The PDK used here is ASAP7 with modified .lib files: the timing, capacitance and power values were changed, while the .lef, .gds and wire RC files are unchanged. All results below are for the modified .lib, and differ from what the original PDK gives.

==> src/rtl/eq_pipe_pkg.sv <==
// Shared types and constants for the E = 5A+5B-4C+3D equation pipeline.
//   word_t       16-bit result word
//   res_entry_t  FIFO entry: mismatch flag plus captured E
//   golden_e     reference E, 17-bit signed arithmetic wrapped to 16 bits
package eq_pipe_pkg;

    typedef logic [15:0] word_t;

    localparam int unsigned D_CONST_DEF = 768;
    localparam int unsigned LAT_DEF     = 3;

    typedef struct packed {
        logic  mism;
        word_t e;
    } res_entry_t;

    function automatic word_t golden_e(input logic [7:0] a, input logic [7:0] b,
                                       input logic [7:0] c, input logic [9:0] d);
        logic signed [16:0] av, bv, cv, dv, sum;
        av  = $signed({9'b0, a});
        bv  = $signed({9'b0, b});
        cv  = $signed({9'b0, c});
        dv  = $signed({7'b0, d});
        sum = 17'sd5 * av + 17'sd5 * bv - 17'sd4 * cv + 17'sd3 * dv;
        return sum[15:0];
    endfunction

endpackage

==> src/rtl/eq_sync_fifo.sv <==
// Synchronous show-ahead FIFO holding result entries.
//   clk, rst     clock, asynchronous active-low reset
//   push, wdata  write request (ignored when full)
//   pop, rdata   read request (ignored when empty); rdata is the current head
//   full, empty  status; full is a registered flag
//   count        occupancy, 0..DEPTH
module eq_sync_fifo
    import eq_pipe_pkg::*;
#(
    parameter int unsigned DEPTH   = 8,
    parameter type         entry_t = res_entry_t
) (
    input  logic                   clk,
    input  logic                   rst,
    input  logic                   push,
    input  entry_t                 wdata,
    input  logic                   pop,
    output entry_t                 rdata,
    output logic                   full,
    output logic                   empty,
    output logic [$clog2(DEPTH):0] count
);

    localparam int unsigned AW = $clog2(DEPTH);
    localparam int unsigned CW = AW + 1;

    entry_t          mem [DEPTH];
    logic [AW-1:0]   wr_ptr_q, rd_ptr_q;
    logic [CW-1:0]   count_q, count_d;
    logic            full_q;
    logic            push_ok, pop_ok;

    assign push_ok = push & ~full_q;
    assign pop_ok  = pop & ~empty;

    always_comb begin
        count_d = count_q;
        case ({push_ok, pop_ok})
            2'b10:   count_d = count_q + CW'(1);
            2'b01:   count_d = count_q - CW'(1);
            default: count_d = count_q;
        endcase
    end

    always_ff @(posedge clk or negedge rst) begin
        if (!rst) begin
            wr_ptr_q <= '0;
            rd_ptr_q <= '0;
            count_q  <= '0;
            full_q   <= 1'b0;
        end else begin
            // Pointers wrap naturally since DEPTH is a power of two.
            if (push_ok) wr_ptr_q <= wr_ptr_q + AW'(1);
            if (pop_ok)  rd_ptr_q <= rd_ptr_q + AW'(1);
            count_q <= count_d;
            full_q  <= (count_d == CW'(DEPTH));
        end
    end

    // Storage needs no reset; the head is masked by empty at the top level.
    always_ff @(posedge clk) begin
        if (push_ok) mem[wr_ptr_q] <= wdata;
    end

    assign rdata = mem[rd_ptr_q];
    assign full  = full_q;
    assign empty = (count_q == '0);
    assign count = count_q;

endmodule

==> src/rtl/eq_result_sink.sv <==
// Consumer end of the E = 5A+5B-4C+3D stalled pipeline. Tracks issued ops through a LAT-deep
// valid pipe, captures e_in when the last stage is live, queues results in a FIFO and stalls the
// pipeline while the FIFO is full.
//   clk, rst            clock, asynchronous active-low reset
//   in_valid, A, B, C   operands issued to the pipeline this cycle
//   e_in                E from the pipeline's final stage
//   stall_o             freeze the pipeline (FIFO full)
//   out_valid/ready     read handshake; out_data/out_mism are the head entry
//   fifo_cnt            FIFO occupancy
//   res_cnt, err_cnt    pushes since reset (wraps), mismatches since reset (saturates)
// Optional: define EQ_SINK_CHECK_EN to add a shadow golden-model pipe and mismatch checking.
module eq_result_sink
    import eq_pipe_pkg::*;
#(
    parameter int unsigned DEPTH   = 8,
    parameter int unsigned LAT     = LAT_DEF,
    parameter int unsigned D_CONST = D_CONST_DEF,
    parameter int unsigned CNT_W   = 16
) (
    input  logic                   clk,
    input  logic                   rst,
    input  logic                   in_valid,
    input  logic [7:0]             A,
    input  logic [7:0]             B,
    input  logic [7:0]             C,
    input  logic [15:0]            e_in,
    output logic                   stall_o,
    output logic                   out_valid,
    input  logic                   out_ready,
    output logic [15:0]            out_data,
    output logic                   out_mism,
    output logic [$clog2(DEPTH):0] fifo_cnt,
    output logic [CNT_W-1:0]       res_cnt,
    output logic [CNT_W-1:0]       err_cnt
);

    localparam logic [9:0] D10 = D_CONST[9:0];

    logic [LAT-1:0]   vld_q, vld_d;
    logic [LAT:0]     vld_shift;
    logic             full, empty, push, pop, mism;
    res_entry_t       wr_entry, rd_entry;
    logic [CNT_W-1:0] res_q;

    // Stall comes straight from the FIFO's registered full flag.
    assign stall_o = full;

    assign vld_shift = {vld_q, in_valid};
    assign vld_d     = vld_shift[LAT-1:0];

    always_ff @(posedge clk or negedge rst) begin
        if (!rst) begin
            vld_q <= '0;
        end else if (!stall_o) begin
            vld_q <= vld_d;
        end
    end

    // While frozen the last stage holds its op; it is pushed once the stall drops.
    assign push = vld_q[LAT-1] & ~stall_o;
    assign pop  = out_valid & out_ready;

    assign wr_entry = '{mism: mism, e: e_in};

    eq_sync_fifo #(
        .DEPTH   (DEPTH),
        .entry_t (res_entry_t)
    ) u_fifo (
        .clk   (clk),
        .rst   (rst),
        .push  (push),
        .wdata (wr_entry),
        .pop   (pop),
        .rdata (rd_entry),
        .full  (full),
        .empty (empty),
        .count (fifo_cnt)
    );

    assign out_valid = ~empty;
    assign out_data  = out_valid ? rd_entry.e : '0;
    assign out_mism  = out_valid & rd_entry.mism;

    always_ff @(posedge clk or negedge rst) begin
        if (!rst) begin
            res_q <= '0;
        end else if (push) begin
            res_q <= res_q + CNT_W'(1);
        end
    end
    assign res_cnt = res_q;

`ifdef EQ_SINK_CHECK_EN
    word_t            exp_q [LAT];
    logic [CNT_W-1:0] err_q;

    // Shadow pipe advances in lockstep with vld_q.
    always_ff @(posedge clk or negedge rst) begin
        if (!rst) begin
            for (int i = 0; i < LAT; i++) exp_q[i] <= '0;
        end else if (!stall_o) begin
            exp_q[0] <= golden_e(A, B, C, D10);
            for (int i = 1; i < LAT; i++) exp_q[i] <= exp_q[i-1];
        end
    end

    assign mism = (e_in != exp_q[LAT-1]);

    always_ff @(posedge clk or negedge rst) begin
        if (!rst) begin
            err_q <= '0;
        end else if (push && mism && (err_q != '1)) begin
            err_q <= err_q + CNT_W'(1);
        end
    end
    assign err_cnt = err_q;
`else
    logic unused_ops;
    assign unused_ops = ^{A, B, C, D10};
    assign mism       = 1'b0;
    assign err_cnt    = '0;
`endif

endmodule

==> config.mk <==
export PLATFORM = asap7
export DESIGN_NAME = eq_result_sink
export DESIGN_NICKNAME = d
export VERILOG_FILES = /design/src/rtl/eq_pipe_pkg.sv /design/src/rtl/eq_sync_fifo.sv /design/src/rtl/eq_result_sink.sv
export SDC_FILE = /design/constraint.sdc
export NUM_CORES = 1
export LEC_CHECK = 0
export ABC_CLOCK_PERIOD_IN_PS = 410
export BUFFER_PORTS_ARGS = -buffer_cell BUFx4_ASAP7_75t_R
export CAP_MARGIN = 20
export CORE_ASPECT_RATIO = 0.7
export CORE_MARGIN = 1
export CORE_UTILIZATION = 25
export CORNER = TC
export CTS_CLUSTER_SIZE = 30
export DETAILED_ROUTE_END_ITERATION = 8
export PLACE_DENSITY_LB_ADDON = 0.25
export SLEW_MARGIN = 30
export SYNTH_ARGS = -nofsm -noshare
export SYNTH_HDL_FRONTEND = slang
export SYNTH_HIERARCHICAL = 1
export SYNTH_MINIMUM_KEEP_SIZE = 0
export SYNTH_SLANG_ARGS = --single-unit
export TC_NLDM_LIB_FILES = /design/modified/asap7sc7p5t_AO_RVT_TT_nldm_211120.lib /design/modified/asap7sc7p5t_INVBUF_RVT_TT_nldm_220122.lib /design/modified/asap7sc7p5t_OA_RVT_TT_nldm_211120.lib /design/modified/asap7sc7p5t_SIMPLE_RVT_TT_nldm_211120.lib /design/modified/asap7sc7p5t_SEQ_RVT_TT_nldm_220123.lib
export TNS_END_PERCENT = 20
==> constraint.sdc <==
# times in ps, capacitances in fF
create_clock -name clk -period 410 [get_ports clk]
set_input_delay 82 -clock clk [delete_from_list [all_inputs] [get_ports clk]]
set_output_delay 82 -clock clk [all_outputs]
set_load 1 [all_outputs]
==> asap7_excerpts/config.mk <==
# From asap7/config.mk (excerpt)
# The design's config.mk overrides what is set with ?=.
export DONT_USE_CELLS          = *x1p*_ASAP7* *xp*_ASAP7*
export DONT_USE_CELLS          += SDF* ICG*
export IO_PLACER_H             ?= M4
export IO_PLACER_V             ?= M5
export PLACE_DENSITY ?= 0.60
export MIN_ROUTING_LAYER       ?= M2
export MIN_CLK_ROUTING_LAYER   ?= M4
export MAX_ROUTING_LAYER       ?= M7
==> asap7_excerpts/tech.lef <==
# From asap7/lef/asap7_tech_1x_201209.lef (excerpt)
LAYER M2
  TYPE ROUTING ;
  DIRECTION HORIZONTAL ;
  WIDTH 0.018 ;
  PITCH 0.045 0.036 ;
END M2
LAYER M3
  TYPE ROUTING ;
  DIRECTION VERTICAL ;
  PITCH 0.036 ;
  WIDTH 0.018 ;
END M3
LAYER M4
  TYPE ROUTING ;
  DIRECTION HORIZONTAL ;
  PITCH 0.048 ;
  WIDTH 0.024 ;
END M4
LAYER M5
  TYPE ROUTING ;
  DIRECTION VERTICAL ;
  PITCH 0.048 ;
  WIDTH 0.024 ;
END M5
LAYER M6
  TYPE ROUTING ;
  DIRECTION HORIZONTAL ;
  PITCH 0.064 ;
  WIDTH 0.032 ;
END M6
LAYER M7
  TYPE ROUTING ;
  DIRECTION VERTICAL ;
  PITCH 0.064 ;
  WIDTH 0.032 ;
  TYPE ROUTING ;
  DIRECTION VERTICAL ;
END M7
# From asap7/lef/asap7sc7p5t_28_R_1x_220121a.lef (excerpt)
SITE asap7sc7p5t
  CLASS CORE ;
  SIZE 0.054 BY 0.270 ;
END asap7sc7p5t
==> asap7_excerpts/setRC.tcl <==
# From asap7/setRC.tcl (excerpt)
# kohm/um and fF/um, for estimates until the routed wires are extracted.
set_layer_rc -layer M2 -resistance 4.62311E-02 -capacitance 1.84542E-01
set_layer_rc -layer M3 -resistance 3.63251E-02 -capacitance 1.53955E-01
set_layer_rc -layer M4 -resistance 2.03083E-02 -capacitance 1.89434E-01
set_layer_rc -layer M5 -resistance 1.93005E-02 -capacitance 1.71593E-01
set_layer_rc -layer M6 -resistance 1.18619E-02 -capacitance 1.76146E-01
set_layer_rc -layer M7 -resistance 1.25311E-02 -capacitance 1.47030E-01
set_wire_rc -signal -resistance 3.23151E-02 -capacitance 1.73323E-01
set_wire_rc -clock -resistance 5.13971E-02 -capacitance 1.44549E-01
==> asap7_excerpts/modified/cells.lib <==
/* modified .lib: these are not the original PDK's values */
/* Excerpt of the modified library that the flow read. Cells: for some kinds of gate, the type with
   the most total area after synthesis of the first run. Some cells of the worst setup path after
   synthesis of the first run are included. Delay tables are given for some arcs of that path, cut
   to the rows and columns near its slews and loads. Where several tables fit an arc's edges, the
   slowest sets its delay; tables that set no delay on this path are left out. The other tables are
   samples, cut to their first index points. Units and nominal conditions, the same in each file,
   are given once. Everything else is left out. */
/* /design/modified/asap7sc7p5t_AO_RVT_TT_nldm_211120.lib (modified) */
library (asap7sc7p5t_AO_RVT_TT_nldm_211120) {
  delay_model : table_lookup;
  capacitive_load_unit (1,ff);
  leakage_power_unit : "1pW";
  time_unit : "1ps";
  voltage_unit : "1V";
  nom_voltage : 0.7;
  lu_table_template (delay_template_7x7_x1) {
    variable_1 : input_net_transition;
    variable_2 : total_output_net_capacitance;
  }
  cell (AO21x1_ASAP7_75t_R) {
    area : 0.08748;
    leakage_power () {
      value : 188.066;
    }
    pin (Y) {
      direction : output;
      function : "(A1 * A2) + (B)";
      max_capacitance : 46.08;
      timing () {
        related_pin : "A1";
        timing_sense : positive_unate;
        timing_type : combinational;
        cell_rise (delay_template_7x7_x1) {
          index_1 ("5, 10, 20");
          index_2 ("0.72, 1.44, 2.88");
          values ( \
            "11.6117, 13.8907, 18.032", \
            "12.3832, 14.6612, 18.7987", \
            "13.8005, 16.0809, 20.2268" \
          );
        }
      }
    }
    pin (A1) {
      direction : input;
      capacitance : 0.594947;
    }
    pin (A2) {
      direction : input;
      capacitance : 0.609921;
    }
    pin (B) {
      direction : input;
      capacitance : 0.610689;
    }
  }
}
/* /design/modified/asap7sc7p5t_INVBUF_RVT_TT_nldm_220122.lib (modified) */
library (asap7sc7p5t_INVBUF_RVT_TT_nldm_211120) {
  lu_table_template (delay_template_7x7_x1) {
    variable_1 : input_net_transition;
    variable_2 : total_output_net_capacitance;
  }
  cell (BUFx2_ASAP7_75t_R) {
    area : 0.0729;
    leakage_power () {
      value : 214.189;
    }
    pin (Y) {
      direction : output;
      function : "A";
      max_capacitance : 92.16;
    }
    pin (A) {
      direction : input;
      capacitance : 0.544965;
    }
  }
  cell (BUFx6f_ASAP7_75t_R) {
    area : 0.1458;
    pin (Y) {
      direction : output;
      function : "A";
      max_capacitance : 184.32;
      timing () {
        related_pin : "A";
        timing_sense : positive_unate;
        timing_type : combinational;
        cell_rise (delay_template_7x7_x1) {
          index_1 ("10, 20, 40");
          index_2 ("2.88, 5.76");
          values ( \
            "16.2557, 18.648", \
            "19.5282, 21.9109", \
            "24.4632, 26.9188" \
          );
        }
      }
    }
    pin (A) {
      direction : input;
      capacitance : 1.22693;
    }
  }
  cell (INVx1_ASAP7_75t_R) {
    area : 0.04374;
    leakage_power () {
      value : 74.6918;
    }
    pin (Y) {
      direction : output;
      function : "!A";
      max_capacitance : 46.08;
      timing () {
        related_pin : "A";
        timing_sense : negative_unate;
        timing_type : combinational;
        cell_fall (delay_template_7x7_x1) {
          index_1 ("5, 10, 20, 40, 80");
          index_2 ("0.72, 1.44, 2.88, 5.76");
          values ( \
            "4.14357, 5.79339, 9.02389, 15.4724", \
            "5.32198, 7.01012, 10.2374, 16.6629", \
            "6.97321, 9.22827, 12.6972, 19.1109", \
            "9.15561, 12.2976, 16.9624, 24.1838", \
            "11.9767, 16.3654, 22.9057, 32.5283" \
          );
        }
      }
    }
    pin (A) {
      direction : input;
      capacitance : 0.526939;
    }
  }
}
/* /design/modified/asap7sc7p5t_OA_RVT_TT_nldm_211120.lib (modified) */
library (asap7sc7p5t_OA_RVT_TT_nldm_211120) {
  lu_table_template (delay_template_7x7_x1) {
    variable_1 : input_net_transition;
    variable_2 : total_output_net_capacitance;
  }
  power_lut_template (power_template_7x7_x1) {
    variable_1 : input_transition_time;
    variable_2 : total_output_net_capacitance;
  }
  cell (OA211x2_ASAP7_75t_R) {
    area : 0.11664;
    pin (Y) {
      direction : output;
      function : "(A1 * B * C) + (A2 * B * C)";
      max_capacitance : 92.16;
      timing () {
        related_pin : "B";
        timing_sense : positive_unate;
        timing_type : combinational;
        when : "(A1 * A2 * C)";
        cell_fall (delay_template_7x7_x1) {
          index_1 ("10, 20");
          index_2 ("1.44, 2.88, 5.76");
          values ( \
            "31.3101, 34.7464, 40.1781", \
            "34.1154, 37.5352, 43.0036" \
          );
        }
      }
    }
    pin (A1) {
      direction : input;
      capacitance : 0.380712;
    }
    pin (A2) {
      direction : input;
      capacitance : 0.403188;
    }
    pin (B) {
      direction : input;
      capacitance : 0.307173;
    }
    pin (C) {
      direction : input;
      capacitance : 0.315474;
    }
  }
  cell (OA21x2_ASAP7_75t_R) {
    area : 0.10206;
    leakage_power () {
      value : 288.072;
    }
    pin (Y) {
      direction : output;
      function : "(A1 * B) + (A2 * B)";
      max_capacitance : 92.16;
      internal_power () {
        related_pin : "B";
        when : "(!A1 * A2)";
        rise_power (power_template_7x7_x1) {
          index_1 ("5, 10");
          index_2 ("1.44, 2.88, 5.76");
          values ( \
            "0.217973, 0.228506, 0.239193", \
            "0.213326, 0.223542, 0.234502" \
          );
        }
      }
    }
    pin (A1) {
      direction : input;
      capacitance : 0.432654;
    }
    pin (A2) {
      direction : input;
      capacitance : 0.456215;
    }
    pin (B) {
      direction : input;
      capacitance : 0.44667;
    }
  }
}
/* /design/modified/asap7sc7p5t_SIMPLE_RVT_TT_nldm_211120.lib (modified) */
library (asap7sc7p5t_SIMPLE_RVT_TT_nldm_211120) {
  lu_table_template (delay_template_7x7_x1) {
    variable_1 : input_net_transition;
    variable_2 : total_output_net_capacitance;
  }
  power_lut_template (power_template_7x7_x1) {
    variable_1 : input_transition_time;
    variable_2 : total_output_net_capacitance;
  }
  cell (AND2x2_ASAP7_75t_R) {
    area : 0.08748;
    leakage_power () {
      value : 221.683;
    }
    pin (Y) {
      direction : output;
      function : "(A * B)";
      max_capacitance : 92.16;
    }
    pin (A) {
      direction : input;
      capacitance : 0.449493;
    }
    pin (B) {
      direction : input;
      capacitance : 0.489479;
    }
  }
  cell (AND4x2_ASAP7_75t_R) {
    area : 0.11664;
    pin (Y) {
      direction : output;
      function : "(A * B * C * D)";
      max_capacitance : 92.16;
      timing () {
        related_pin : "A";
        timing_sense : positive_unate;
        timing_type : combinational;
        cell_rise (delay_template_7x7_x1) {
          index_1 ("40, 80, 160");
          index_2 ("1.44, 2.88, 5.76");
          values ( \
            "28.2914, 31.443, 36.5646", \
            "34.2858, 37.5063, 42.7392", \
            "43.0399, 46.3694, 51.5851" \
          );
        }
      }
    }
    pin (A) {
      direction : input;
      capacitance : 0.552515;
    }
    pin (B) {
      direction : input;
      capacitance : 0.512574;
    }
    pin (C) {
      direction : input;
      capacitance : 0.510275;
    }
    pin (D) {
      direction : input;
      capacitance : 0.526209;
    }
  }
  cell (FAx1_ASAP7_75t_R) {
    area : 0.20412;
    leakage_power () {
      value : 345.868;
    }
    pin (CON) {
      direction : output;
      function : "(!A * !B) + (!A * !CI) + (!B * !CI)";
      max_capacitance : 46.08;
      timing () {
        related_pin : "CI";
        timing_sense : negative_unate;
        timing_type : combinational;
        when : "(!A * B)";
        cell_rise (delay_template_7x7_x1) {
          index_1 ("5, 10");
          index_2 ("0.72, 1.44");
          values ( \
            "11.6734, 15.346", \
            "12.6455, 16.3029" \
          );
        }
      }
    }
    pin (SN) {
      direction : output;
      function : "(A * B * !CI) + (A * !B * CI) + (!A * B * CI) + (!A * !B * !CI)";
      max_capacitance : 46.08;
    }
    pin (A) {
      direction : input;
      capacitance : 1.91831;
    }
    pin (B) {
      direction : input;
      capacitance : 2.09655;
    }
    pin (CI) {
      direction : input;
      capacitance : 1.56918;
    }
  }
  cell (NAND2x1_ASAP7_75t_R) {
    area : 0.08748;
    leakage_power () {
      value : 172.435;
    }
    pin (Y) {
      direction : output;
      function : "(!A) + (!B)";
      max_capacitance : 46.08;
      timing () {
        related_pin : "A";
        timing_sense : negative_unate;
        timing_type : combinational;
        cell_rise (delay_template_7x7_x1) {
          index_1 ("5, 10");
          index_2 ("0.72, 1.44");
          values ( \
            "10.2733, 13.2079", \
            "11.9716, 15.0025" \
          );
        }
      }
      internal_power () {
        related_pin : "B";
        rise_power (power_template_7x7_x1) {
          index_1 ("5, 10, 20");
          index_2 ("0.72, 1.44, 2.88");
          values ( \
            "0.211346, 0.219753, 0.226562", \
            "0.203031, 0.209618, 0.217237", \
            "0.194806, 0.199818, 0.20741" \
          );
        }
      }
    }
    pin (A) {
      direction : input;
      capacitance : 0.81195;
    }
    pin (B) {
      direction : input;
      capacitance : 0.812071;
    }
  }
  cell (NOR2x1_ASAP7_75t_R) {
    area : 0.08748;
    leakage_power () {
      value : 176.435;
    }
    pin (Y) {
      direction : output;
      function : "(!A * !B)";
      max_capacitance : 46.08;
    }
    pin (A) {
      direction : input;
      capacitance : 0.86117;
    }
    pin (B) {
      direction : input;
      capacitance : 0.874775;
    }
  }
  cell (NOR2x2_ASAP7_75t_R) {
    area : 0.1458;
    pin (Y) {
      direction : output;
      function : "(!A * !B)";
      max_capacitance : 92.16;
      timing () {
        related_pin : "A";
        timing_sense : negative_unate;
        timing_type : combinational;
        cell_fall (delay_template_7x7_x1) {
          index_1 ("5, 10, 20");
          index_2 ("1.44, 2.88");
          values ( \
            "6.65971, 8.54658", \
            "7.94025, 9.80848", \
            "10.3257, 12.4838" \
          );
        }
      }
    }
    pin (A) {
      direction : input;
      capacitance : 1.66048;
    }
    pin (B) {
      direction : input;
      capacitance : 1.76371;
    }
  }
  cell (OR3x1_ASAP7_75t_R) {
    area : 0.08748;
    leakage_power () {
      value : 234.124;
    }
    pin (Y) {
      direction : output;
      function : "(A) + (B) + (C)";
      max_capacitance : 46.08;
    }
    pin (A) {
      direction : input;
      capacitance : 0.567849;
    }
    pin (B) {
      direction : input;
      capacitance : 0.53094;
    }
    pin (C) {
      direction : input;
      capacitance : 0.531214;
    }
  }
  cell (OR4x1_ASAP7_75t_R) {
    area : 0.10206;
    pin (Y) {
      direction : output;
      function : "(A) + (B) + (C) + (D)";
      max_capacitance : 46.08;
      timing () {
        related_pin : "B";
        timing_sense : positive_unate;
        timing_type : combinational;
        cell_fall (delay_template_7x7_x1) {
          index_1 ("5, 10");
          index_2 ("0.72, 1.44");
          values ( \
            "28.8439, 32.2613", \
            "29.6984, 33.1246" \
          );
        }
      }
    }
    pin (A) {
      direction : input;
      capacitance : 0.572328;
    }
    pin (B) {
      direction : input;
      capacitance : 0.529781;
    }
    pin (C) {
      direction : input;
      capacitance : 0.525866;
    }
    pin (D) {
      direction : input;
      capacitance : 0.544543;
    }
  }
  cell (TIEHIx1_ASAP7_75t_R) {
    area : 0.04374;
    leakage_power () {
      value : 1.22757;
    }
    pin (H) {
      direction : output;
      function : "1";
    }
  }
  cell (XNOR2x1_ASAP7_75t_R) {
    area : 0.17496;
    pin (Y) {
      direction : output;
      function : "(A * B) + (!A * !B)";
      max_capacitance : 46.08;
      timing () {
        related_pin : "B";
        timing_sense : positive_unate;
        timing_type : combinational;
        when : "A";
        cell_fall (delay_template_7x7_x1) {
          index_1 ("10, 20");
          index_2 ("0.72, 1.44");
          values ( \
            "14.1903, 15.9816", \
            "16.795, 18.5892" \
          );
        }
      }
    }
    pin (A) {
      direction : input;
      capacitance : 1.70191;
    }
    pin (B) {
      direction : input;
      capacitance : 1.69831;
    }
  }
  cell (XNOR2x2_ASAP7_75t_R) {
    area : 0.16038;
    leakage_power () {
      value : 584.246;
    }
    pin (Y) {
      direction : output;
      function : "(A * B) + (!A * !B)";
      max_capacitance : 92.16;
    }
    pin (A) {
      direction : input;
      capacitance : 1.08937;
    }
    pin (B) {
      direction : input;
      capacitance : 1.05319;
    }
  }
}
/* /design/modified/asap7sc7p5t_SEQ_RVT_TT_nldm_220123.lib (modified) */
library (asap7sc7p5t_SEQ_RVT_TT_nldm_220123) {
  lu_table_template (delay_template_7x7) {
    variable_1 : input_net_transition;
    variable_2 : total_output_net_capacitance;
  }
  power_lut_template (passive_power_template_7x1) {
    variable_1 : input_transition_time;
  }
  cell (DFFASRHQNx1_ASAP7_75t_R) {
    area : 0.37908;
    pin (QN) {
      direction : output;
      function : "IQN";
      max_capacitance : 46.08;
      timing () {
        related_pin : "CLK";
        timing_sense : non_unate;
        timing_type : rising_edge;
        cell_rise (delay_template_7x7) {
          index_1 ("5, 10, 20");
          index_2 ("2.88, 5.76, 11.52");
          values ( \
            "52.0013, 63.287, 82.7096", \
            "53.3843, 64.6707, 84.0936", \
            "56.0751, 67.3576, 86.7968" \
          );
        }
      }
    }
    pin (CLK) {
      direction : input;
      capacitance : 0.374948;
    }
    pin (D) {
      direction : input;
      capacitance : 0.45496;
    }
    pin (RESETN) {
      direction : input;
      capacitance : 0.59923;
    }
    pin (SETN) {
      direction : input;
      capacitance : 0.874355;
    }
    ff (IQN,IQNN) {
      clear : "!SETN";
      clocked_on : "CLK";
      next_state : "!D";
      preset : "!RESETN";
    }
  }
  cell (DFFHQNx1_ASAP7_75t_R) {
    area : 0.2916;
    leakage_power () {
      value : 503.124;
    }
    pin (QN) {
      direction : output;
      function : "IQN";
      max_capacitance : 46.08;
    }
    pin (CLK) {
      direction : input;
      capacitance : 0.384536;
      internal_power () {
        when : "(!D * !QN)";
        fall_power (passive_power_template_7x1) {
          index_1 ("5, 10, 20");
          values ( \
            "0.734511, 0.730118, 0.722568" \
          );
        }
      }
    }
    pin (D) {
      direction : input;
      capacitance : 0.452646;
    }
    ff (IQN,IQNN) {
      clocked_on : "CLK";
      next_state : "!D";
    }
  }
}
(results with the modified .lib)
==> Word-level counts from Yosys, hierarchy flattened <==
Memory sizes are Yosys's and may differ from the RTL's.
Cells that the tools add are included.
{ "word_totals": {"input_bits": 44, "memories": 1, "word_cells": 27, "ramBits": 128, "out_inout_bits": 55, "regBits": 30} }
{ "classes": {"add_sub_neg": 5, "n_bitwise": 7, "reduce_logical": 1, "eq_ne": 3, "n_mux": 4} }
{ "memory_table": {"columns": ["name", "words", "word_bits", "read_ports", "rd_ports_with_merged_regs", "write_ports", "line", "rtl"], "rows": [
  ["u_fifo.mem", 8, 16, 1, 0, 1, "eq_sync_fifo.sv:27", "entry_t mem [DEPTH];"]
]} }
{ "op_table": {"columns": ["op", "count"], "rows": [
  ["$add A16 B1 Y16 const B", 1],
  ["$mux W16", 1],
  ["$pmux W4 S2", 1],
  ["$add A3 B1 Y3 const B", 2],
  ["$add A4 B1 Y4 const B", 1],
  ["$and A1 B1 Y1", 4],
  ["$eq A4 B4 Y1 const B", 1],
  ["$logic_not A4 Y1", 1],
  ["$sub A4 B1 Y4 const B", 1],
  ["$eq A2 B1 Y1 const B", 1],
  ["$eq A2 B2 Y1 const B", 1],
  ["$mux W1", 2],
  ["$not A1 Y1", 2],
  ["$and A1 B1 Y1 const B", 1]
]} }

==> Logic depth before layout (Yosys ltp) <==
Gate-level depths: netlist of the first run.
{ "logic_depth": {"word_depth": 7, "ltp_mapped": 14, "depth_no_buf": 12} }

==> By module <==
Netlist of the first run, hierarchy kept.
{ "modules_own_cells": {"columns": ["mod", "seq_area_each_um2", "area_per_inst_um2", "cells_per_inst", "n_inst"], "rows": [
  ["eq_sync_fifo", 43.827, 100.063, 787, 1],
  ["eq_result_sink", 7.203, 15.703, 115, 1]
]} }

==> Least setup slack after synthesis of the first run <==
No wires, ideal clock.
{ "synth_path": {"path_kind": "register to register", "from": "register u_fifo.count_q[2], in the netlist u_fifo/count[2]", "to": "register u_fifo.full_q, in the netlist u_fifo/full", "path_stages_with_launch": 15, "n_path_buf": 2, "slack_ps": 107.6, "t_required_ps": 404.1, "period_less_slack_ps": 302.4, "arrival_time_ps": 296.5, "setup_time_ps": 5.9, "path_cell_list": "DFFASRHQNx1 > AND4x2 > BUFx6f > INVx1 > AND2x2 > INVx1 > NOR2x2 > AND2x2 > FAx1 > INVx1 > OR4x1 > OA21x2 > XNOR2x1 > OA211x2 > BUFx6f"} }
{ "synth_via": {"elab_chain_cells": 7, "elab_cells_between_ends": 10, "classes_between": "add/sub: 2; eq/ne: 3; mux: 1; bitwise: 3; reduce/logical: 1"} }
{ "synth_rtl": {"columns": ["element", "line", "rtl"], "rows": [
  ["from (decl)", "eq_sync_fifo.sv:29", "logic [CW-1:0] count_q, count_d;"],
  ["from (signal assigned)", "eq_sync_fifo.sv:55", "count_q <= count_d;"],
  ["$logic_not A4 Y1 *", "eq_sync_fifo.sv:67", "assign empty = (count_q == '0);"],
  ["via empty", "eq_result_sink.sv:41", "logic full, empty, push, pop, mism;"],
  ["$not A1 Y1 *", "eq_result_sink.sv:80", "assign out_valid = ~empty;"],
  ["$and A1 B1 Y1 *", "eq_result_sink.sv:61", "assign pop = out_valid & out_ready;"],
  ["via pop", "eq_result_sink.sv:41", null],
  ["$and A1 B1 Y1 *", "eq_sync_fifo.sv:34", "assign pop_ok = pop & ~empty;"],
  ["$eq A2 B1 Y1 / $eq A2 B2 Y1 (equally long branches)", "eq_sync_fifo.sv:38", "case ({push_ok, pop_ok})"],
  ["$pmux W4 S2 *", "eq_sync_fifo.sv:38", null],
  ["$eq A4 B4 Y1 *", "eq_sync_fifo.sv:56", "full_q <= (count_d == CW'(DEPTH));"],
  ["to (signal assigned)", "eq_sync_fifo.sv:56", null],
  ["to (decl)", "eq_sync_fifo.sv:30", "logic full_q;"]
]} }
The timed path passes the listed nets; every way through them passes the cells marked *.
A chain may end at the register's enable or synchronous reset.

==> The excerpt's cells in the synthesized netlist of the first run <==
{ "synth_cell_usage": {"columns": ["cell", "count", "area_um2"], "rows": [
  ["DFFHQNx1", 136, 39.658],
  ["DFFASRHQNx1", 30, 11.372],
  ["NAND2x1", 123, 10.760],
  ["OA21x2", 89, 9.083],
  ["AO21x1", 102, 8.923],
  ["NOR2x1", 85, 7.436],
  ["OA211x2", 52, 6.065],
  ["INVx1", 101, 4.418],
  ["BUFx2", 57, 4.155],
  ["XNOR2x2", 19, 3.047],
  ["AND2x2", 26, 2.274],
  ["OR3x1", 24, 2.100],
  ["BUFx6f", 8, 1.166],
  ["OR4x1", 7, 0.714],
  ["XNOR2x1", 3, 0.525],
  ["FAx1", 1, 0.204],
  ["NOR2x2", 1, 0.146],
  ["AND4x2", 1, 0.117],
  ["TIEHIx1", 2, 0.087],
  ["types not in the excerpt (11)", 35, 3.514],
  ["total", 902, 115.765]
]} }

==> Worst setup path after synthesis of the first run, arc by arc <==
No wires, ideal clock.
{ "synth_path_start": {"path_kind": "register to register", "launch_clock_arrival_ps": 0.0} }
{ "synth_arcs": {"columns": ["cell", "arc", "edges", "input_transition_ps", "load_cap_fF", "arc_delay_ps", "t_out_ps"], "rows": [
  ["DFFASRHQNx1", "CLK -> QN", "rise -> rise", 0.0, 4.28, 56.1, 56.1],
  ["AND4x2", "A -> Y", "rise -> rise", 40.8, 1.23, 27.9, 84.1],
  ["BUFx6f", "A -> Y", "rise -> rise", 10.7, 3.33, 16.9, 100.9],
  ["INVx1", "A -> Y", "rise -> fall", 9.2, 4.48, 13.6, 114.5],
  ["AND2x2", "A -> Y", "fall -> fall", 21.9, 1.65, 17.7, 132.3],
  ["INVx1", "A -> Y", "fall -> rise", 7.2, 2.69, 10.8, 143.1],
  ["NOR2x2", "A -> Y", "rise -> fall", 17.9, 2.79, 11.8, 154.9],
  ["AND2x2", "B -> Y", "fall -> fall", 12.6, 1.57, 14.7, 169.6],
  ["FAx1", "CI -> CON", "fall -> rise", 7.1, 0.53, 11.1, 180.6],
  ["INVx1", "A -> Y", "rise -> fall", 20.7, 1.31, 8.9, 189.6],
  ["OR4x1", "B -> Y", "fall -> fall", 9.6, 0.44, 28.3, 217.9],
  ["OA21x2", "B -> Y", "fall -> fall", 10.1, 1.70, 16.4, 234.3],
  ["XNOR2x1", "B -> Y", "fall -> fall", 10.4, 0.83, 14.6, 248.8],
  ["OA211x2", "B -> Y", "fall -> fall", 10.9, 1.23, 31.0, 279.9],
  ["BUFx6f", "A -> Y", "fall -> fall", 12.6, 0.45, 16.6, 296.5]
]} }
{ "synth_path_end": {"arrival_time_ps": 296.5, "t_required_ps": 404.1, "slack_ps": 107.6} }

(results with the modified .lib)
==> results by group, run 1 <==
Outcome
  – Outcome: finished, final reports clean

Synthesis
  – Yosys warns: 33
  – Largest cells by area after synthesis: DFFHQNx1 34%, DFFASRHQNx1 9.8%, NAND2x1 9.3%, OA21x2 7.8%, AO21x1 7.7%
  – Mean Syn Cell Area: between 0.1 and 0.15 um^2
  – Cell variety after synth: 30
  – FFs w/ async S/R, synth: 18.07%
  – Simple-Gate Fraction of Synth Area: 22.15%
  – Syn Std Cell Area: between 100 and 150 um^2
  – Top cell type's share of synthesized area: between 30% and 40%
  – Sequential share of the synthesized area: 44.08%
  – Largest family of logic cells by synthesized area: simple AND/OR/NAND/NOR gates
  – Most common cell in the netlist: DFFHQNx1
  – Commonest cells in the netlist: 136 x DFFHQNx1, 123 x NAND2x1, 102 x AO21x1
  – Most frequently used flop master after synthesis: DFFHQNx1
  – Post-Syn Instances: approximately 900
  – Adder-cell area share of the yosys netlist: less than 1%
  – Complex-gate fraction of the synthesized area: a little over a fifth
  – Dominant cell type by area after synthesis: DFFHQNx1
  – Seq cells post-synth: ~170
  – XOR/XNOR Fraction of Synth Area: 3.086%

Setup path
  – Crit path kind: reg -> out
  – Slowest stage delay, CP: a little over 50 ps
  – CP max-delay cell: OA211x2
  – Critical Path Source Type: flop
  – Bufs and invs on worst path: 2
  – Delay-heaviest family, CP: buffers and inverters
  – Worst Path Max Fanout: 35
  – CP Capture Type: output pin
  – Critical Path AT: roughly 320 ps
  – Worst EP required: about 330 ps
  – Worst-path cell chain: BUFx3 > OA211x2 > OR3x1 > OA21x2 > AND2x2 > BUFx4

STA
  – Max Freq: 2.514 GHz
  – Fin crit share: a little over nine tenths
  – Hold Vio Cnt, Final: 0
  – RSZ-0062 raised after global routing: false
  – Final Skew: approximately 13 ps
  – Final setup violation count: 0
  – Final min period: 397.8 ps
  – Worst-margin pin slew: 133.1 ps
  – Pins over their slew limit: 0
  – Setup TNS: 0 ps
  – Relative slew margins: 58.41%

GRT
  – First-pass GRT wire length: 3656 um
  – Gr usage total: around 5.4%
  – Vias in the first global route: 6609
  – GRT overflow: 0
  – Largest net degree at the start of global routing: 45

Route
  – Mean routed wirelength per cell: 2.090 um
  – Antenna Nets Post-Route: 0
  – Routed vias: between 7000 and 8000
  – DRT iter0 DRCs: between 100 and 150
  – TritonRoute pass-1 iters: 4
  – Vias per cell: 6.443
  – WL final: 2404 um
  – Residual DRC: 0

Die
  – Die area: about 550 um^2
  – I/O pin count: about 100
  – Row count: 66
  – Initial Utilization: between 20% and 30%
  – Die width: between 20 and 30 um
  – Core area: 457.1 um^2
  – Die extent in y: between 20 and 25 um

Finish
  – P&R area growth vs syn: 14.57%
  – Fillcell total: approximately 2100
  – Share of layout cells above drive strength 1: a little under a third
  – Nets@finish: between 1000 and 1500
  – Diode count: 0
  – Final core utilization: 29.02%

CTS
  – # clock sinks: 166
  – Clock tree from TritonCTS: built
  – Clk slew on worst S/H paths: roughly 13 ps
  – H-tree Lvls: 4
  – Clock latency on the worst-skew pair: between 80 and 90 ps
  – Clk buf depth: 2
  – Num CTS Buffers: 17
  – Clock Tree Root: BUFx8

Placement
  – Post-DP HPWL: about 1400 um
  – Port bufs: 58
  – Gpl congestion: about 0.53

Pwr
  – Pwr Density: about 25000 nW/um^2
  – Flop pwr share: about two fifths
  – Clock share of power: between 10% and 20%
  – Combinational power share: a little under half
  – Switching Share: 27.81%
  – Psw: around 910 uW
  – Power Internal: around 2.4 mW
  – Max VDD drop: ~0.0048 V
  – Pleak: 198.6 nW

Hold path
  – HP Class: in -> async

Job
  – Max Cap Viol: 0
==> placed cells by master, fill, tap and decap left out, types with 6 or more instances in the layout <==
cell type and count:
TIEHIx1 30, INVx1 100, XNOR2x2 19, DFFHQNx1 136, BUFx6f 6, BUFx3 7, DFFASRHQNx1 30, OA21x2 89
NOR2x1 85, OR3x1 24, TIELOx1 24, OR4x1 7, BUFx16f 19, BUFx4 58, OA211x2 52, AO21x1 102
OR2x2 6, AND2x2 26, NAND2x1 123
==> routing by layer <==
metal,vias to the layer above,wire (um),global-route usage [%]
M7,-,0,0
M6,0,0,0
M5,0,69,1.542
M4,93,114,1.859
M3,234,1087,9.751
M2,4097,1131,13.15
M1,2986,-,-
==> power by group through the flow <==
| stage | logic, mW | registers, mW | clock network [mW] |
|---|---|---|---|
| 2_1_floorplan | 1.26 | 1.28 | 0 |
| 3_3_place_gp | 1.48 | 1.30 | 0 |
| 3_5_place_dp | 1.48 | 1.29 | 0 |
| 4_1_cts | 1.50 | 1.28 | 0.529 |
| 5_1_grt | 1.57 | 1.29 | 0.545 |
| 6_report | 1.49 | 1.27 | 0.521 |
==> metrics by stage <==
stage | cells | hold WS (ps) | worst slack (ps) | cell area [um^2] | total power, mW
after floorplan | 953 | 43.65 | 107.6 | 118.0 | 2.537
after global placement | 1115 | 44.82 | 74.38 | 124.2 | 2.773
after detailed placement | 1115 | 44.88 | 75.66 | 124.2 | 2.775
after CTS | 1150 | 15.15 | 7.452 | 132.6 | 3.307
after global routing | 1150 | 7.748 | 0.9732 | 132.6 | 3.402
final | 1150 | 11.64 | 12.15 | 132.6 | 3.285
==> registers in the layout, summed over array words and instances, names as in the netlist <==
signal / flops
u_fifo/full: 1
vld_q: 3
u_fifo/count: 4
u_fifo/mem: 136
u_fifo/wr_ptr_q: 3
res_cnt: 16
u_fifo/rd_ptr_q: 3
==> path summary, 6_finish.rpt <==
kind,from,to,slack (ps),cells past startpoint
setup reg to reg,u_fifo/count[0],u_fifo/full,90,12
hold reg to reg,vld_q[1],vld_q[2],45,1
setup / recovery,u_fifo/rd_ptr_q[1],out_data[13],12,6
min in group clk,e_in[0],u_fifo/mem[4][0],28,2
max in group asynchronous,rst,res_cnt[15],362,1
hold / removal,rst,u_fifo/count[0],12,1
==> kinds of logic (layout without fill, tap and decap cells) <==
kind of cell / Yosys count / in the layout
compound gates: 248 / 248
xor+xnor: 22 / 22
fa+ha+maj: 1 / 1
buf+inv: 175 / 206
flops: 166 / 166
other cells: 3 / 54
simple gates: 287 / 287
==> layout make-up <==
type | count | area (um^2) | area share (%)
multi-input cells | 558 | 54.08 | 40.77
tie cells | 54 | 2.362 | 1.781
repair buffers | 73 | 7.873 | 5.936
inverters | 101 | 4.432 | 3.342
well taps | 166 | 4.841 | 3.650
clock buffers | 22 | 6.590 | 4.969
clock inverters | 10 | 1.429 | 1.077
flip-flops and latches | 166 | 51.03 | 38.47
==> repair_timing <==
action	in CTS	in global routing
setup endpoints to repair	17	2
hold buffers	0	0
pin swaps	0	0
endpoints found under the hold margin	0	0
setup buffers	2	0
cloned	1	0
gates resized for setup	3	1
Note: power is estimated with default switching activity, not from simulation.
==> run 2: changes to the inputs <==
--- a/config.mk
+++ b/config.mk
@@ -14,8 +14,8 @@
 export CORNER = TC
 export CTS_CLUSTER_SIZE = 30
 export DETAILED_ROUTE_END_ITERATION = 8
-export PLACE_DENSITY_LB_ADDON = 0.25
-export SLEW_MARGIN = 30
+export MAX_ROUTING_LAYER = M5
+export PLACE_DENSITY = 0.45
 export SYNTH_ARGS = -nofsm -noshare
 export SYNTH_HDL_FRONTEND = slang
 export SYNTH_HIERARCHICAL = 1
(results with the modified .lib)
==> run 2 against run 1 <==
  * Register-to-register slack improved by 7 ps
  * Fmax fell by 1.5%
  * Clock skew shrank 6.9 ps
  * First-iteration DRC count is 48% higher
  * Core utilization decreased by 0.18 points
  * Critical path depth up 1
  * Sequential share of layout area is 0.23 points higher
  * Sequential power barely moved
  * Clock power fell by 4.4%
  * Critical endpoint is now out_data[8]
  * Largest power group unchanged
==> results by group, run 2 (synthesis results as in run 1) <==
Die
  – Initial Utilization: 25.33% (unchanged)
  – Row count: 66 (unchanged)
  – Core area: 457.1 um^2 (unchanged)
  – Die area: 554.5 um^2 (unchanged)
  – Die width: 27.72 um (unchanged)
  – Die extent in y: 20.00 um (unchanged)
  – I/O pin count: 99 (unchanged)

Setup path
  – Bufs and invs on worst path: 2 (unchanged)
  – Worst-path cell chain: BUFx12 > NAND2x1 > OA211x2 > OR3x1 > OA21x2 > AND2x2 > BUFx4
  – Delay-heaviest family, CP: buffers and inverters
  – Critical Path Source Type: flop
  – Crit path kind: reg -> out
  – CP max-delay cell: DFFASRHQNx1
  – Reg2reg start: u_fifo/count[0]
  – Critical Path AT: 322 ps (+6 ps)
  – Slowest stage delay, CP: 56 ps (+4 ps)
  – Worst Path Max Fanout: 65 (+86%)
  – Worst setup path start: u_fifo/rd_ptr_q[0]
  – CP Capture Type: output pin
  – R2R setup slack: 97 ps (+7 ps)
  – Cells on worst reg2reg path: 12 (unchanged)
  – Worst EP required: 328 ps (about the same)
  – RR Endpoint: u_fifo/full

STA
  – Fin crit share: 98.52% (+1.5 points)
  – Relative slew margins: 57.92% (-0.49 points)
  – Final WS setup: 6.074 ps (-6.077 ps)
  – Pins over their slew limit: 0 (unchanged)
  – Final Skew: 6.452 ps (-6.903 ps)
  – Max Freq: 2.476 GHz (-1.5%)
  – Hold Vio Cnt, Final: 0 (unchanged)
  – Final setup violation count: 0 (unchanged)
  – RSZ-0062 raised after global routing: true
  – Final min period: 403.9 ps (+6.077 ps)
  – Worst-margin pin slew: 134.6 ps (+1.566 ps)

Route
  – Wire length on M3: 1110 um (+2.1%)
  – Antenna Nets Post-Route: 0 (unchanged)
  – DRT iter0 DRCs: 188 (+48%)
  – TritonRoute pass-1 iters: 3 (-1)
  – Mean routed wirelength per cell: 2.117 um (+1.3%)
  – M2 wire length: 1108 um (-2.0%)
  – Vias per cell: 6.412 (-0.49%)
  – M4 WL: 129 um (+13%)
  – Residual DRC: 0 (unchanged)
  – Routed vias: 7361 (-0.66%)
  – WL final: 2430 um (+1.1%)

CTS
  – Clk buf depth: 2 (unchanged)
  – Clock Tree Root: BUFx8
  – Hold_buf cts: 0 (unchanged)
  – Num CTS Buffers: 17 (unchanged)
  – Clock tree from TritonCTS: built
  – Clock latency on the worst-skew pair: 80 ps (-5 ps)
  – Clk slew on worst S/H paths: 14 ps (about the same)
  – # clock sinks: 166 (unchanged)
  – H-tree Lvls: 4 (unchanged)

Hold path
  – HP Class: in -> async

GRT
  – GRT overflow: 0 (unchanged)
  – Gr usage total: 6.863% (+1.5 points)
  – Vias in the first global route: 6540 (-1.0%)
  – Largest net degree at the start of global routing: 74 (+64%)
  – First-pass GRT wire length: 3600 um (-1.5%)

Finish
  – Max reg flops: 136 (unchanged)
  – P&R area growth vs syn: 13.88%
  – Diode count: 0 (unchanged)
  – Most frequent cells in the layout: 136 x DFFHQNx1, 123 x NAND2x1, 103 x INVx1
  – Nets@finish: 1015 (-0.098%)
  – Most common cell after layout, fill and taps aside: DFFHQNx1
  – Post-Layout Inst Area: 131.8 um^2 (-0.60%)
  – Share of layout cells above drive strength 1: 30.24% (-0.45 points)
  – Largest Register: u_fifo/mem

Placement
  – Gpl congestion: 0.5555 (+5.0%)
  – Area post-placement: 123.9 um^2 (-0.21%)
  – Port bufs: 58 (unchanged)
  – Dpl ws: 85.70 ps (+10.04 ps)
  – Post-DP HPWL: 1454 um (+0.38%)

Outcome
  – Outcome: finished, final reports clean

Job
  – Max Cap Viol: 0 (unchanged)

Pwr
  – Flop pwr share: 39.1% (+0.3 points)
  – Pleak: 197.7 nW (-0.45%)
  – Total power: 3.261 mW (-0.73%)
  – Power Internal: 2.362 mW (-0.37%)
  – Pwr Density: 24730 nW/um^2 (-0.13%)
  – Combinational power share: 45.6% (+0.3 points)
  – Max VDD drop: 0.005303 V (+10%)
  – Switching Share: 27.55% (-0.26 points)
  – Psw: 898.3 uW (-1.7%)
  – Clock share of power: 15.3% (-0.6 points)
[run 2: how the worst max path moves through the flow]
stage / to / slack, ps / cells past startpoint
2_1_floorplan: u_fifo/full / 108 / 14
3_3_place_gp: out_data[14] / 87 / 7
3_5_place_dp: out_data[14] / 86 / 7
4_1_cts: out_data[14] / 0.2 / 7
5_1_grt: out_data[11] / -3 / 7
6_report: out_data[8] / 6 / 7
[run 2: power groups by stage]
stage / Combinational [mW] / Sequential [mW] / Clock (mW)
floorplan: 1.26 / 1.28 / 0
global placement: 1.48 / 1.29 / 0
detailed placement: 1.48 / 1.29 / 0
CTS: 1.48 / 1.28 / 0.508
global route: 1.57 / 1.29 / 0.524
finish: 1.49 / 1.27 / 0.498
[run 2: area by class of cell]
cell class | count | area, um^2
inverters | 101 | 4.418
flip-flops and latches | 166 | 51.03
well taps | 166 | 4.841
multi-input cells | 558 | 54.08
fillers | 2173 | 325.3
tie cells | 54 | 2.362
clock buffers | 23 | 6.561
clock inverters | 8 | 0.6415
repair buffers | 72 | 7.902
[run 2: metal layers]
layer  share of wire, %  global-route usage [%]
M2                   46                   12.62
M3                   46                   9.612
M4                  5.3                   1.928
M5                  3.3                   1.801
M6                    0                       -
M7                    0                       -
[run 2: repair_timing]
item	CTS	global route
setup buffers	0	2
gates resized for setup	0	12
endpoints found under the setup margin	0	16
[run 2: stage by stage]
| stage | TNS (ps) | instances | hold slack [ps] | util, % |
|---|---|---|---|---|
| 6_report | 0 | 1148 | 13.82 | 28.84 |
| 5_1_grt | -19.04 | 1148 | 12.76 | 28.84 |
| 4_1_cts | 0 | 1145 | 15.88 | 28.68 |
| 3_5_place_dp | 0 | 1114 | 44.81 | 27.11 |
| 3_3_place_gp | 0 | 1114 | 44.69 | 27.11 |
| 2_1_floorplan | 0 | 953 | 43.65 | - |
==> run 3: changes to the inputs <==
--- a/config.mk
+++ b/config.mk
@@ -6,7 +6,7 @@
 export NUM_CORES = 1
 export LEC_CHECK = 0
 export ABC_CLOCK_PERIOD_IN_PS = 410
-export BUFFER_PORTS_ARGS = -buffer_cell BUFx4_ASAP7_75t_R
+export BUFFER_PORTS_ARGS = -buffer_cell BUFx3_ASAP7_75t_R
 export CAP_MARGIN = 20
 export CORE_ASPECT_RATIO = 0.7
 export CORE_MARGIN = 1
@@ -15,7 +15,7 @@
 export CTS_CLUSTER_SIZE = 30
 export DETAILED_ROUTE_END_ITERATION = 8
 export MAX_ROUTING_LAYER = M5
-export PLACE_DENSITY = 0.45
+export PLACE_DENSITY_LB_ADDON = 0.1
 export SYNTH_ARGS = -nofsm -noshare
 export SYNTH_HDL_FRONTEND = slang
 export SYNTH_HIERARCHICAL = 1
(results with the modified .lib)
==> run 3 against run 2 <==
  * Core utilization is 0.20 points lower
  * First-iteration DRC count is 32% lower
  * Setup slack better by 13 ps
  * Critical path type unchanged
  * Clock power is 2% lower
  * Sequential share of layout area is 0.27 points higher
  * Critical endpoint is now out_data[15]
  * Fmax is 3.4% higher
  * Hold slack worse by 2.1 ps
  * Sequential power hardly changed
==> results by group, run 3 (synthesis results as in run 1) <==
Outcome
  – Outcome: finished, final reports clean

Route
  – DRT iter0 DRCs: 127 (-32%)
  – TritonRoute pass-1 iters: 2 (-1)
  – Vias per cell: 6.446 (+0.53%)
  – Routed vias: 7413 (+0.71%)
  – Residual DRC: 0 (unchanged)
  – WL final: 2606 um (+7.2%)
  – Antenna Nets Post-Route: 0 (unchanged)
  – Mean routed wirelength per cell: 2.266 um (+7.1%)

Finish
  – Fillcell total: 2262 (+4.1%)
  – Most common cell after layout, fill and taps aside: DFFHQNx1
  – Register Area: 51.03 um^2 (unchanged)
  – Post-Layout Inst Area: 130.9 um^2 (-0.70%)
  – Nets@finish: 1016 (+0.099%)
  – Diode count: 0 (unchanged)
  – Largest Register: u_fifo/mem
  – Most frequent cells in the layout: 136 x DFFHQNx1, 122 x NAND2x1, 104 x INVx1
  – Share of layout cells above drive strength 1: 30.39% (+0.14 points)
  – Max reg flops: 136 (unchanged)
  – P&R area growth vs syn: 13.09%
  – Area occupied by multi-input gates: 54.14 um^2 (+0.11%)

STA
  – Setup TNS: 0 ps (unchanged)
  – Final setup violation count: 0 (unchanged)
  – Hold slack: 11.72 ps (-2.106 ps)
  – Final min period: 390.5 ps (-13.41 ps)
  – Relative slew margins: 56.09% (-1.8 points)
  – Pins over their slew limit: 0 (unchanged)
  – Final WS setup: 19.49 ps (+13.41 ps)
  – Max Freq: 2.561 GHz (+3.4%)
  – Hold Vio Cnt, Final: 0 (unchanged)
  – Final Skew: 7.110 ps (+0.6581 ps)
  – Fin crit share: 95.25% (-3.3 points)
  – RSZ-0062 raised after global routing: false
  – Worst-margin pin slew: 140.5 ps (+5.866 ps)

Setup path
  – Crit-path most repeated cell: BUFx3
  – Crit path kind: reg -> out
  – Worst Path Max Fanout: 35 (-46%)
  – CP max-delay cell: OA211x2
  – CP Capture Type: output pin
  – Worst-path cell chain: BUFx3 > OA211x2 > OR3x1 > OA21x2 > AND2x2 > BUFx3
  – Worst EP required: 328 ps (about the same)
  – Critical Path AT: 309 ps (-13 ps)
  – Slowest stage delay, CP: 53 ps (-3 ps)
  – Critical Path Source Type: flop

GRT
  – Vias in the first global route: 6748 (+3.2%)
  – Largest net degree at the start of global routing: 80 (+8.1%)
  – GRT overflow: 0 (unchanged)
  – Gr usage total: 7.356% (+0.49 points)
  – First-pass GRT wire length: 3835 um (+6.5%)

Hold path
  – HP Class: in -> async

Pwr
  – Max VDD drop: 0.004931 V (-7.0%)
  – Pwr Density: 24800 nW/um^2 (+0.27%)
  – Pleak: 195.6 nW (-1.1%)

Placement
  – Port bufs: 58 (unchanged)
  – Dpl ws: 91.11 ps (+5.410 ps)
  – Gpl congestion: 0.5452 (-1.9%)
  – Area post-placement: 123.3 um^2 (-0.45%)
  – Post-DP HPWL: 1567 um (+7.7%)

Die
  – Core area: 457.1 um^2 (unchanged)
  – I/O pin count: 99 (unchanged)
  – Die extent in y: 20.00 um (unchanged)
  – Initial Utilization: 25.33% (unchanged)
  – Die area: 554.5 um^2 (unchanged)
  – Row count: 66 (unchanged)
  – Die width: 27.72 um (unchanged)

CTS
  – Clock Tree Root: BUFx8
  – H-tree Lvls: 4 (unchanged)
  – Clk buf depth: 2 (unchanged)
  – Hold_buf cts: 0 (unchanged)
  – Clock tree from TritonCTS: built
  – Num CTS Buffers: 17 (unchanged)
  – Clk slew on worst S/H paths: 13 ps (about the same)
  – # clock sinks: 166 (unchanged)
  – Clock latency on the worst-skew pair: 79 ps (about the same)

Job
  – Max Cap Viol: 0 (unchanged)
run 3: what timing repair did:
action / CTS / global route
hold endpoints to repair: 0 / 0
resized for setup: 0 / 4
setup buffers: 0 / 1
endpoints found under the setup margin: 0 / 9
run 3: through the flow:
stage | power (mW) | util [%] | std cells
floorplan | 2.537 | - | 953
global placement | 2.773 | 26.99 | 1116
detailed placement | 2.771 | 26.99 | 1116
CTS | 3.261 | 28.53 | 1148
global route | 3.375 | 28.64 | 1150
finish | 3.246 | 28.64 | 1150
run 3: worst max-delay path: cells and delay by family, from the launching register on:
kind / cells / cell delay, ps
compound gates: 2 / 69
buf+inv: 2 / 68
flops: 1 / 48
simple gates: 2 / 37
run 3: where the power goes:
group / leakage (nW) / switching [mW] / internal [mW]
sequential: 78.9 / 0.154 / 1.12
clock: 16.8 / 0.188 / 0.301
combinational: 99.9 / 0.561 / 0.921
run 3: cell type report:
type / count / area share (%)
multi-input cells: 558 / 41.35
flip-flops and latches: 166 / 38.98
repair buffers: 73 / 5.390
clock buffers: 26 / 5.123
well taps: 166 / 3.698
inverters: 101 / 3.375
tie cells: 54 / 1.804
clock inverters: 6 / 0.2784
run 3: final timing paths:
| check | from | to | slack, ps | depth (start not counted) |
|---|---|---|---|---|
| setup reg to reg | u_fifo/full | u_fifo/mem[5][9] | 116 | 7 |
| max in group asynchronous | rst | res_cnt[6] | 363 | 1 |
| hold / removal | rst | u_fifo/count[3] | 12 | 1 |
| min in group clk | in_valid | vld_q[0] | 18 | 2 |
| hold reg to reg | vld_q[1] | vld_q[2] | 44 | 1 |
| setup / recovery | u_fifo/rd_ptr_q[1] | out_data[15] | 19 | 6 |
run 3: metal layers:
layer	up-vias	GRT usage [%]	routed length [um]
M7	-	-	0
M2	4158	13.89	1240
M3	183	10.38	1201
M5	0	1.556	70
M1	2984	-	-
M6	0	-	0
M4	88	1.928	94
